`config.mk`:
```
export PLATFORM = ihp-sg13g2
export DESIGN_NAME = pc_sequencer
export DESIGN_NICKNAME = d
export VERILOG_FILES = /design/src/rtl/cpu_pkg.sv /design/src/rtl/pc_sequencer.sv
export SDC_FILE = /design/constraint.sdc
export NUM_CORES = 1
export LEC_CHECK = 0
export ABC_AREA = 1
export BUFFER_PORTS_ARGS = -buffer_cell sg13g2_buf_4
export CORE_AREA = 20 20 83 86
export CTS_CLUSTER_DIAMETER = 50
export CTS_CLUSTER_SIZE = 7
export DETAILED_ROUTE_END_ITERATION = 12
export DIE_AREA = 0 0 103 106
export PLACE_DENSITY = 0.61
export SETUP_SLACK_MARGIN = 0.3
export SLEW_MARGIN = 10
export SYNTH_ARGS = -nofsm -noshare
export SYNTH_HDL_FRONTEND = slang
export SYNTH_SLANG_ARGS = --single-unit
export TNS_END_PERCENT = 30
```
`constraint.sdc`:
```
create_clock -name clk -period 0.8 [get_ports clk]
set_input_delay 0.08 -clock clk [delete_from_list [all_inputs] [get_ports clk]]
set_output_delay 0.08 -clock clk [all_outputs]
set_load 0.02 [all_outputs]
```
`src/rtl/cpu_pkg.sv`:
```
// Shared encodings for the PC sequencing control path: mux selects,
// instruction classes, sequencer states and exception vector base.
package cpu_pkg;

    typedef enum logic [1:0] {
        PC_SEQ    = 2'd0,
        PC_BRANCH = 2'd1,
        PC_JUMP   = 2'd2,
        PC_EXC    = 2'd3
    } pc_src_e;

    typedef enum logic [1:0] {
        K_SEQ    = 2'd0,
        K_BRANCH = 2'd1,
        K_JUMP   = 2'd2,
        K_RSVD   = 2'd3
    } kind_e;

    typedef enum logic [2:0] {
        S_IDLE     = 3'd0,
        S_FETCH    = 3'd1,
        S_RESOLVE  = 3'd2,
        S_EXC_RD   = 3'd3,
        S_EXC_WAIT = 3'd4,
        S_EXC_LOAD = 3'd5
    } state_e;

    localparam logic [7:0] VEC_BASE = 8'hFD;

    // Code 3 aliases div0, which also keeps the sum from wrapping past 0xFF.
    function automatic logic [7:0] vec_addr_f(input logic [1:0] code);
        logic [1:0] c;
        c = (code == 2'd3) ? 2'd2 : code;
        return VEC_BASE + {6'd0, c};
    endfunction

endpackage

```
`src/rtl/pc_sequencer.sv`:
```
// PC update sequencer: steps a decoded instruction through fetch/resolve,
// or runs the exception path (EPC save, vector read, wait, PC load).
module pc_sequencer
    import cpu_pkg::*;
#(
    parameter int MEM_WAIT = 2
) (
    input  logic       clk,
    input  logic       reset_n,
    input  logic       instr_valid,
    input  logic [1:0] kind,
    input  logic       cond_taken,
    input  logic       exc_req,
    input  logic [1:0] exc_code,
    output logic [1:0] pc_src,
    output logic       pc_write,
    output logic       epc_write,
    output logic       vec_rd,
    output logic [7:0] vec_addr,
    output logic       busy,
    output logic       done
);

    state_e     state_q, state_d;
    kind_e      kind_q, kind_d;
    logic [1:0] code_q, code_d;
    logic [3:0] cnt_q, cnt_d;
    pc_src_e    src;

    always_ff @(posedge clk or negedge reset_n) begin
        if (!reset_n) begin
            state_q <= S_IDLE;
            kind_q  <= K_SEQ;
            code_q  <= 2'd0;
            cnt_q   <= 4'd0;
        end else begin
            state_q <= state_d;
            kind_q  <= kind_d;
            code_q  <= code_d;
            cnt_q   <= cnt_d;
        end
    end

    always_comb begin
        state_d = state_q;
        kind_d  = kind_q;
        code_d  = code_q;
        cnt_d   = cnt_q;
        case (state_q)
            S_IDLE: if (instr_valid) begin
                kind_d  = kind_e'(kind);
                state_d = S_FETCH;
            end
            S_FETCH:   state_d = S_RESOLVE;
            S_RESOLVE: state_d = S_IDLE;
            S_EXC_RD: begin
                cnt_d   = 4'(MEM_WAIT);
                state_d = (MEM_WAIT <= 1) ? S_EXC_LOAD : S_EXC_WAIT;
            end
            S_EXC_WAIT: begin
                cnt_d = cnt_q - 4'd1;
                if (cnt_q <= 4'd2) state_d = S_EXC_LOAD;
            end
            S_EXC_LOAD: state_d = S_IDLE;
            default:    state_d = S_IDLE;
        endcase
        // Exceptions preempt the normal flow but never nest.
        if (exc_req && (state_q == S_IDLE || state_q == S_FETCH || state_q == S_RESOLVE)) begin
            state_d = S_EXC_RD;
            code_d  = exc_code;
        end
    end

    always_comb begin
        src       = PC_SEQ;
        pc_write  = 1'b0;
        epc_write = 1'b0;
        vec_rd    = 1'b0;
        vec_addr  = 8'd0;
        done      = 1'b0;
        case (state_q)
            S_FETCH: pc_write = 1'b1;
            S_RESOLVE: begin
                done = 1'b1;
                if (kind_q == K_BRANCH && cond_taken) begin
                    src      = PC_BRANCH;
                    pc_write = 1'b1;
                end else if (kind_q == K_JUMP) begin
                    src      = PC_JUMP;
                    pc_write = 1'b1;
                end
            end
            S_EXC_RD: begin
                epc_write = 1'b1;
                vec_rd    = 1'b1;
                vec_addr  = vec_addr_f(code_q);
            end
            S_EXC_WAIT: vec_addr = vec_addr_f(code_q);
            S_EXC_LOAD: begin
                src      = PC_EXC;
                pc_write = 1'b1;
                done     = 1'b1;
            end
            default: ;
        endcase
    end

    assign pc_src = src;
    assign busy   = (state_q != S_IDLE);

endmodule

```
# Word level (Yosys, flattened, before mapping)
# Index checks and enable logic that the tools add are counted.
[op_classes]
n_reduce_logical = 12
n_lt_le_gt_ge = 1
n_eq_ne = 10
n_addsub = 2
n_mux = 15
[op_table]
columns = ["op", "count"]
rows = [
  ["$pmux 3 s4", 1],
  ["$mux 3", 3],
  ["$mux 8", 1],
  ["$pmux 4 s2", 1],
  ["$eq 3x2->1 const B", 2],
  ["$eq 3x3->1 const B", 2],
  ["$mux 2", 3],
  ["$reduce_or 2->1", 3],
  ["$add 3x3->4 const A", 1],
  ["$eq 2x2->1 const B", 2],
  ["$le 4x2->1 const B", 1],
  ["$mux 1", 4],
  ["$pmux 2 s2", 1],
  ["$reduce_and 2->1", 2],
  ["$sub 4x1->4 const B", 1],
  ["$eq 3x1->1 const B", 1],
  ["$logic_not 3->1", 1],
  ["$ne 3x2->1 const B", 1],
  ["$ne 3x3->1 const B", 1],
  ["$reduce_bool 3->1", 1],
  ["$eq 2x1->1 const B", 1],
  ["$logic_and 1x1->1", 2],
  ["$logic_or 1x1->1", 2],
  ["$pmux 1 s2", 1],
  ["$reduce_bool 2->1", 1],
]
[totals]
wordCells = 44
out_inout_bits = 15
reg_bits = 11
in_bits = 9

# Longest topological paths before layout
# Gate-level depths: netlist of run 1.
[logic_depth]
ltp_word = 6
ltp_mapped = 7
ltp_nobuf = 7

# Least setup slack after synthesis of run 1
# OpenSTA, ideal clock, no wires.
[synth_timing]
path_kind = "register to output"
from = "reg state_q[0]"
to = "out vec_addr[0]"
required_ns = 0.720
arrival_ns = 0.763
slack_ns = -0.043
stages_incl_launch_ff = 7
path_buffers = 0
path_cell_list = "dfrbpq_1 > nand2_2 > nor2_2 > inv_2 > nand2_2 > inv_2 > a21oi_1"
[synth_via]
elab_chain_cells = 3
elab_cells_between_ends = 4
classes_between = "eq/ne (2); mux (1); reduce/logical (1)"
[synth_rtl]
columns = ["element", "line", "rtl"]
rows = [
  ["start: declaration", "pc_sequencer.sv:24", "state_e state_q, state_d;"],
  ["start signal: assignment", "pc_sequencer.sv:37", "state_q <= state_d;"],
  ["$eq 3x3->1 / $eq 3x2->1 (equally long branches)", "pc_sequencer.sv:81", "case (state_q)"],
  ["$reduce_or 2->1 (no source line) *", "--", ""],
  ["$mux 8 *", "--", ""],
  ["end: declaration", "pc_sequencer.sv:19", "output logic [7:0] vec_addr,"],
]
# Mark *: on every way between the ends. The rest lies on a longest branch, timed or not.

# Final worst setup path of run 1
[layout_timing]
from = "reg state_q[0]"
to = "out pc_write"
[layout_via]
elab_chain_cells = 3
elab_cells_between_ends = 5
classes_between = "eq/ne (3); mux (1); reduce/logical (1)"
[layout_rtl]
columns = ["element", "line", "rtl"]
rows = [
  ["$eq 3x1->1 / $eq 3x3->1 (equally long branches)", "pc_sequencer.sv:81", ""],
  ["$reduce_or 2->1 (no source line)", "--", ""],
  ["$pmux 1 s2 *", "pc_sequencer.sv:81", ""],
  ["end: declaration", "pc_sequencer.sv:16", "output logic pc_write,"],
]
# Marked as above.

==> flow_summary.ini, run 1 <==
[status]
status = finished, violations left
violations = negative setup slack

[power]
switching_share = 0.334
cellLeakagePower_nw = 135
power_frac_seq = 0.333
combPwrFrac = 0.613
p_int_mw = 2.45
clkPwrFrac = 0.054
p_switching_mw = 1.23
powerDensity_nw_per_um2 = 1930
total_power_mw = 3.68
max-vdd-ir-drop_mv = 26.2

[finish]
fin_nets = 140
final_cell_mix = buf_1, nand2_1, buf_8
antennaDiodeCount = 0
final_area_um2 = 1900
final_layout_size_suffix_gt1_frac = 0.423
mostFrequentLayoutCell = buf_1
post-route-util = 0.504
syn_to_final_growth_pct = 68.1

[cts]
cts_tree = done
cts_htree_levels = 1
path_clk_slew_ns = 0.07
clock_latency_ns = 0.17
cts_buffers = 3
cts.sinks = 11
cts.hold.buffers_added = 0
cts_buffer_depth = 2
ctsRootBufferMaster = buf_2

[critical_path]
r2r-start = state_q[0]
crit_type = reg -> out
startpoint = state_q[0]
rr_worst_depth = 9
worst-r2r-setup-slack_ns = -0.13
crit_arrival_ns = 0.85
worstPathRequired_ns = 0.72
r2r_end = state_q[0]
startpoint_type = register
endpoint_kind = output pin
crit_path_max_fanout = 5
endpoint = pc_write

[drt]
vias = 659
first_iter_violations = 34
wl_metal4_um = 34
wl_um = 2640
metal2_length_um = 1490
remaining_drc_errors = 0
antenna_left = 0
vias_per_cell = 5.07
dr.pass1.iters = 4
wl_per_cell_um = 20.3
metal3_length_um = 1120

[sta]
setup_tns_ns = -1.93
timing.final.ws_setup_ns = -0.130
slew_violations = 0
rsz0062_at_grt = true
max-slew-margin-rel = 0.929
setup_violations = 20
min_period_over_period = 1.16
drv_fanout = 0
fin_skew_ns = 0.000985
fmax_mhz = 1070
worstMarginPinSlew_ns = 0.177
post-route-min-period_ns = 0.930
hold_viol = 0

[floorplan]
core_um2 = 3770
dieWidth_um = 103
ios = 24
core.rowCount = 16
dieArea_um2 = 10900
die_h_um = 106
nWellTaps = 0
initial_utilization = 0.300

[yosys]
syn_nets = 93
avgSynthCellArea_um2 = 13.5
synth_cell_types = 16
ys_seq_area_frac = 0.476
syn_area_um2 = 1130
ys_warn_count = 1
syn_inst = 84
ys_ff_latch = 11

[worst_hold_path]
min_path_type = in -> reg

[global_route]
grt_max_degree = 8
grt_pass1_vias = 660
antenna_found_initial = 0
grt_pass1_wl_um = 4180
grtUsageTotal = 0.0350
gr-total-overflow = 0

[place]
gp_congestion = 0.549
hpwl_um = 1920
port_buffers = 23
place_area_um2 = 1500
place_ws_ns = 0.00170

[flow_run]
maxCapViolCount = 0
==> state kept, by name (all words and copies together), names as in the netlist <==
signal	flops
cnt_q	4
state_q	3
code_q	2
kind_q	2
==> synthesized netlist by cell type (all sizes together) <==
cell / instances / area share
nand2: 19 / 0.13
inv: 13 / 0.071
buf: 7 / 0.045
dfrbpq: 11 / 0.48
a21oi: 6 / 0.048
nand3b: 1 / 0.011
nor3: 4 / 0.038
nor2: 7 / 0.051
o21ai: 6 / 0.048
nand3: 9 / 0.072
nand2b: 1 / 0.0080
==> final cells by class <==
class / instances / area [µm²]
fill: 226 / 1870
timing repair buffer: 49 / 737
sequential: 11 / 544
multi-input combinational: 53 / 504
inverter: 13 / 85.3
clock buffer: 3 / 27.2
clock inverter: 1 / 5.44
==> metrics by stage <==
stage               hold WS (ns)  std cells
floorplan                  0.177         84
global placement           0.257        109
detailed placement         0.258        109
CTS                       0.0649        123
global route              0.0711        130
finish                    0.0686        130
==> power by group through the flow <==
stage                     clock (mW)  combinational, mW  sequential, mW
after floorplan                    0              0.811            1.20
after global placement             0               1.40            1.23
after detailed placement           0               1.42            1.24
after CTS                      0.204               2.08            1.22
after global routing           0.220               2.42            1.25
final                          0.200               2.25            1.22
==> cells by family after synthesis <==
kind of cell / Yosys count / share of synthesized area
AO/OA/AOI/OAI: 12 / 0.0962
buffers and inverters: 20 / 0.115
flip-flops: 11 / 0.476
AND/OR/NAND/NOR: 41 / 0.313
==> worst min path at each step <==
| stage | cells past startpoint | slack, ns | startpoint | end |
|---|---|---|---|---|
| 2_1_floorplan | 0 | 0.18 | reset_n | cnt_q[0] |
| 3_3_place_gp | 3 | 0.26 | kind[1] | kind_q[1] |
| 3_5_place_dp | 3 | 0.26 | kind[1] | kind_q[1] |
| 4_1_cts | 3 | 0.06 | kind[1] | kind_q[1] |
| 5_1_grt | 3 | 0.07 | exc_code[0] | code_q[0] |
| 6_report | 3 | 0.07 | exc_code[1] | code_q[1] |
==> worst max-delay path, stage by stage, from the launching register on <==
cell and delay [ns]:
dfrbpq_2 0.22, buf_2 0.09, nor3_2 0.10, nand3_1 0.11, nand3_1 0.06, buf_4 0.10
==> per-layer routing <==
metal | up-vias | global-route usage | share of wire
Metal1 | 362 | - | -
Metal2 | 281 | 0.0929 | 0.56
Metal3 | 16 | 0.0530 | 0.42
Metal4 | 0 | 0 | 0.013
Metal5 | - | 0 | 0
==> repair_timing <==
| item | CTS | global route |
|---|---|---|
| endpoints found under the setup margin | 26 | 26 |
| resized for setup | 22 | 10 |
| setup buffers | 10 | 7 |
| pin swaps | 13 | 10 |
| cloned | 0 | 0 |
| endpoints found under the hold margin | 0 | 0 |
No activity file was read; power rests on OpenSTA's default activity.
==> run 2: changes to the inputs <==
Settings changed: CELL_PAD_IN_SITES_DETAIL_PLACEMENT set to 1, CELL_PAD_IN_SITES_GLOBAL_PLACEMENT set to 2, CORE_AREA 20 20 83 86 to not set, CORE_MARGIN set to 20, CORE_UTILIZATION set to 26, DIE_AREA 0 0 103 106 to not set, PLACE_DENSITY 0.61 to 0.83.
==> run 2 against run 1 <==
  * The flow still finishes with violations (negative setup slack)
  * Fmax down 0.90%
  * Final cell count down 4.6%
  * Via count down 0.15%
  * Wire length up 16%
  * Worst setup slack worse by 0.0084 ns
  * Global-route usage up 0.51 points
  * Cell area down 5.9%
  * Clock skew up 0.0031 ns
  * Critical path depth up 2
  * Non-clock buffer count down 6
  * Count of clock-buffer cells in the layout unchanged
  * Total power down 4.7%
  * Largest cell class unchanged
==> flow_summary.ini, run 2 (synthesis results as in run 1) <==
[status]
status = finished, violations left
violations = negative setup slack

[sta]
rsz0062_at_grt = true
min_period_over_period = 1.17
whs_ns = 0.0772
setup_tns_ns = -1.94
worstMarginPinSlew_ns = 0.188
setup_violations = 22
drv_fanout = 0
timing.final.ws_setup_ns = -0.139
fmax_mhz = 1070
fin_skew_ns = 0.00412
post-route-min-period_ns = 0.939
hold_viol = 0
max-slew-margin-rel = 0.925
slew_violations = 0

[critical_path]
crit_arrival_ns = 0.86
endpoint_kind = output pin
crit_path_max_fanout = 4
startpoint_type = register
rr_worst_depth = 6
worstPathRequired_ns = 0.72
r2r_end = cnt_q[2]
crit_type = reg -> out
r2r-start = state_q[1]
worst-r2r-setup-slack_ns = -0.07

[global_route]
grtUsageTotal = 0.0401
gr-total-overflow = 0
grt_pass1_wl_um = 4630
grt_max_degree = 8
antenna_found_initial = 0
grt_pass1_vias = 695

[drt]
vias_per_cell = 5.31
wl_per_cell_um = 24.7
dr.pass1.iters = 4
antenna_left = 0
first_iter_violations = 21
remaining_drc_errors = 0
wl_um = 3060
vias = 658

[power]
total_power_mw = 3.50
cellLeakagePower_nw = 140
powerDensity_nw_per_um2 = 1960
max-vdd-ir-drop_mv = 21.8

[finish]
syn_to_final_growth_pct = 58.2
mostFrequentLayoutCell = buf_4
largest_reg_flops = 4
reg_top3 = cnt_q x4, state_q x3
antennaDiodeCount = 0
fin_nets = 134
top_register = cnt_q
post-route-util = 0.450
final_layout_size_suffix_gt1_frac = 0.427
final_cell_mix = buf_4, buf_1, nand2_1
instances_no_fill = 124

[cts]
cts_buffer_depth = 2
cts_tree = done
cts.sinks = 11
path_clk_slew_ns = 0.07
ctsRootBufferMaster = buf_2
clock_latency_ns = 0.17
cts_htree_levels = 1
cts_buffers = 3

[worst_hold_path]
holdPathStages = 3
min_from = exc_code[1]
whs_endpoint = code_q[1]
min_path_type = in -> reg

[place]
gp_congestion = 0.497
dp_cells = 110
port_buffers = 23
hpwl_um = 2220

[floorplan]
dieWidth_um = 106
dieArea_um2 = 11200
ios = 24
die_h_um = 106
initial_utilization = 0.285
core_um2 = 3980
core.rowCount = 16
nWellTaps = 0

[flow_run]
maxCapViolCount = 0
==> run 2: cell count changes in the layout (fill, tap and decap cells not counted), sizes merged <==
cell | previous run | this run
buf | 52 | 46
==> run 2: report_power, final <==
part / internal, mW / switching [mW]
logic: 1.11 / 0.983
registers: 1.08 / 0.133
clock network: 0.0790 / 0.123
==> run 2: stage by stage <==
step / instance area, µm² / worst slack (ns)
floorplan: 1150 / 0.0339
global placement: 1510 / -0.00103
detailed placement: 1510 / -0.0176
CTS: 1690 / -0.148
global route: 1790 / -0.223
finish: 1790 / -0.139
==> run 2: timing repair <==
item,4_1_cts,5_1_grt
endpoints found under the hold margin,0,0
setup buffers,6,4
resized for setup,14,11
pin swaps,1,5
hold buffers,0,0
endpoints found under the setup margin,26,26
==> run 2: worst max-delay path by stage <==
stage | startpoint | slack (ns) | cells past startpoint | to
detailed placement | state_q[1] | -0.02 | 5 | pc_src[1]
CTS | state_q[1] | -0.15 | 7 | vec_addr[0]
finish | state_q[1] | -0.14 | 7 | vec_addr[0]
floorplan | state_q[0] | 0.03 | 7 | cnt_q[2]
global placement | state_q[1] | -0.001 | 5 | pc_write
global route | state_q[1] | -0.22 | 5 | pc_write
==> run 2: cell type report <==
type,count,area [µm²]
fillers,281,2190
repair buffers,43,624
flip-flops and latches,11,544
multi-input cells,53,504
inverters,13,85.3
clock buffers,3,27.2
clock inverters,1,5.44
==> run 2: worst max-delay path, stage by stage (launching register included) <==
cell      delay, ns
dfrbpq_2       0.23
nand2_2        0.07
nor2_2         0.08
inv_2          0.05
nand2_2        0.06
inv_4          0.04
a21oi_2        0.07
buf_8          0.09
==> run 2: per-layer routing <==
layer	GRT usage	share of wire	wire, µm
Metal5	0	0	0
Metal4	0	0.019	58
Metal2	0.123	0.63	1940
Metal3	0.0477	0.35	1060
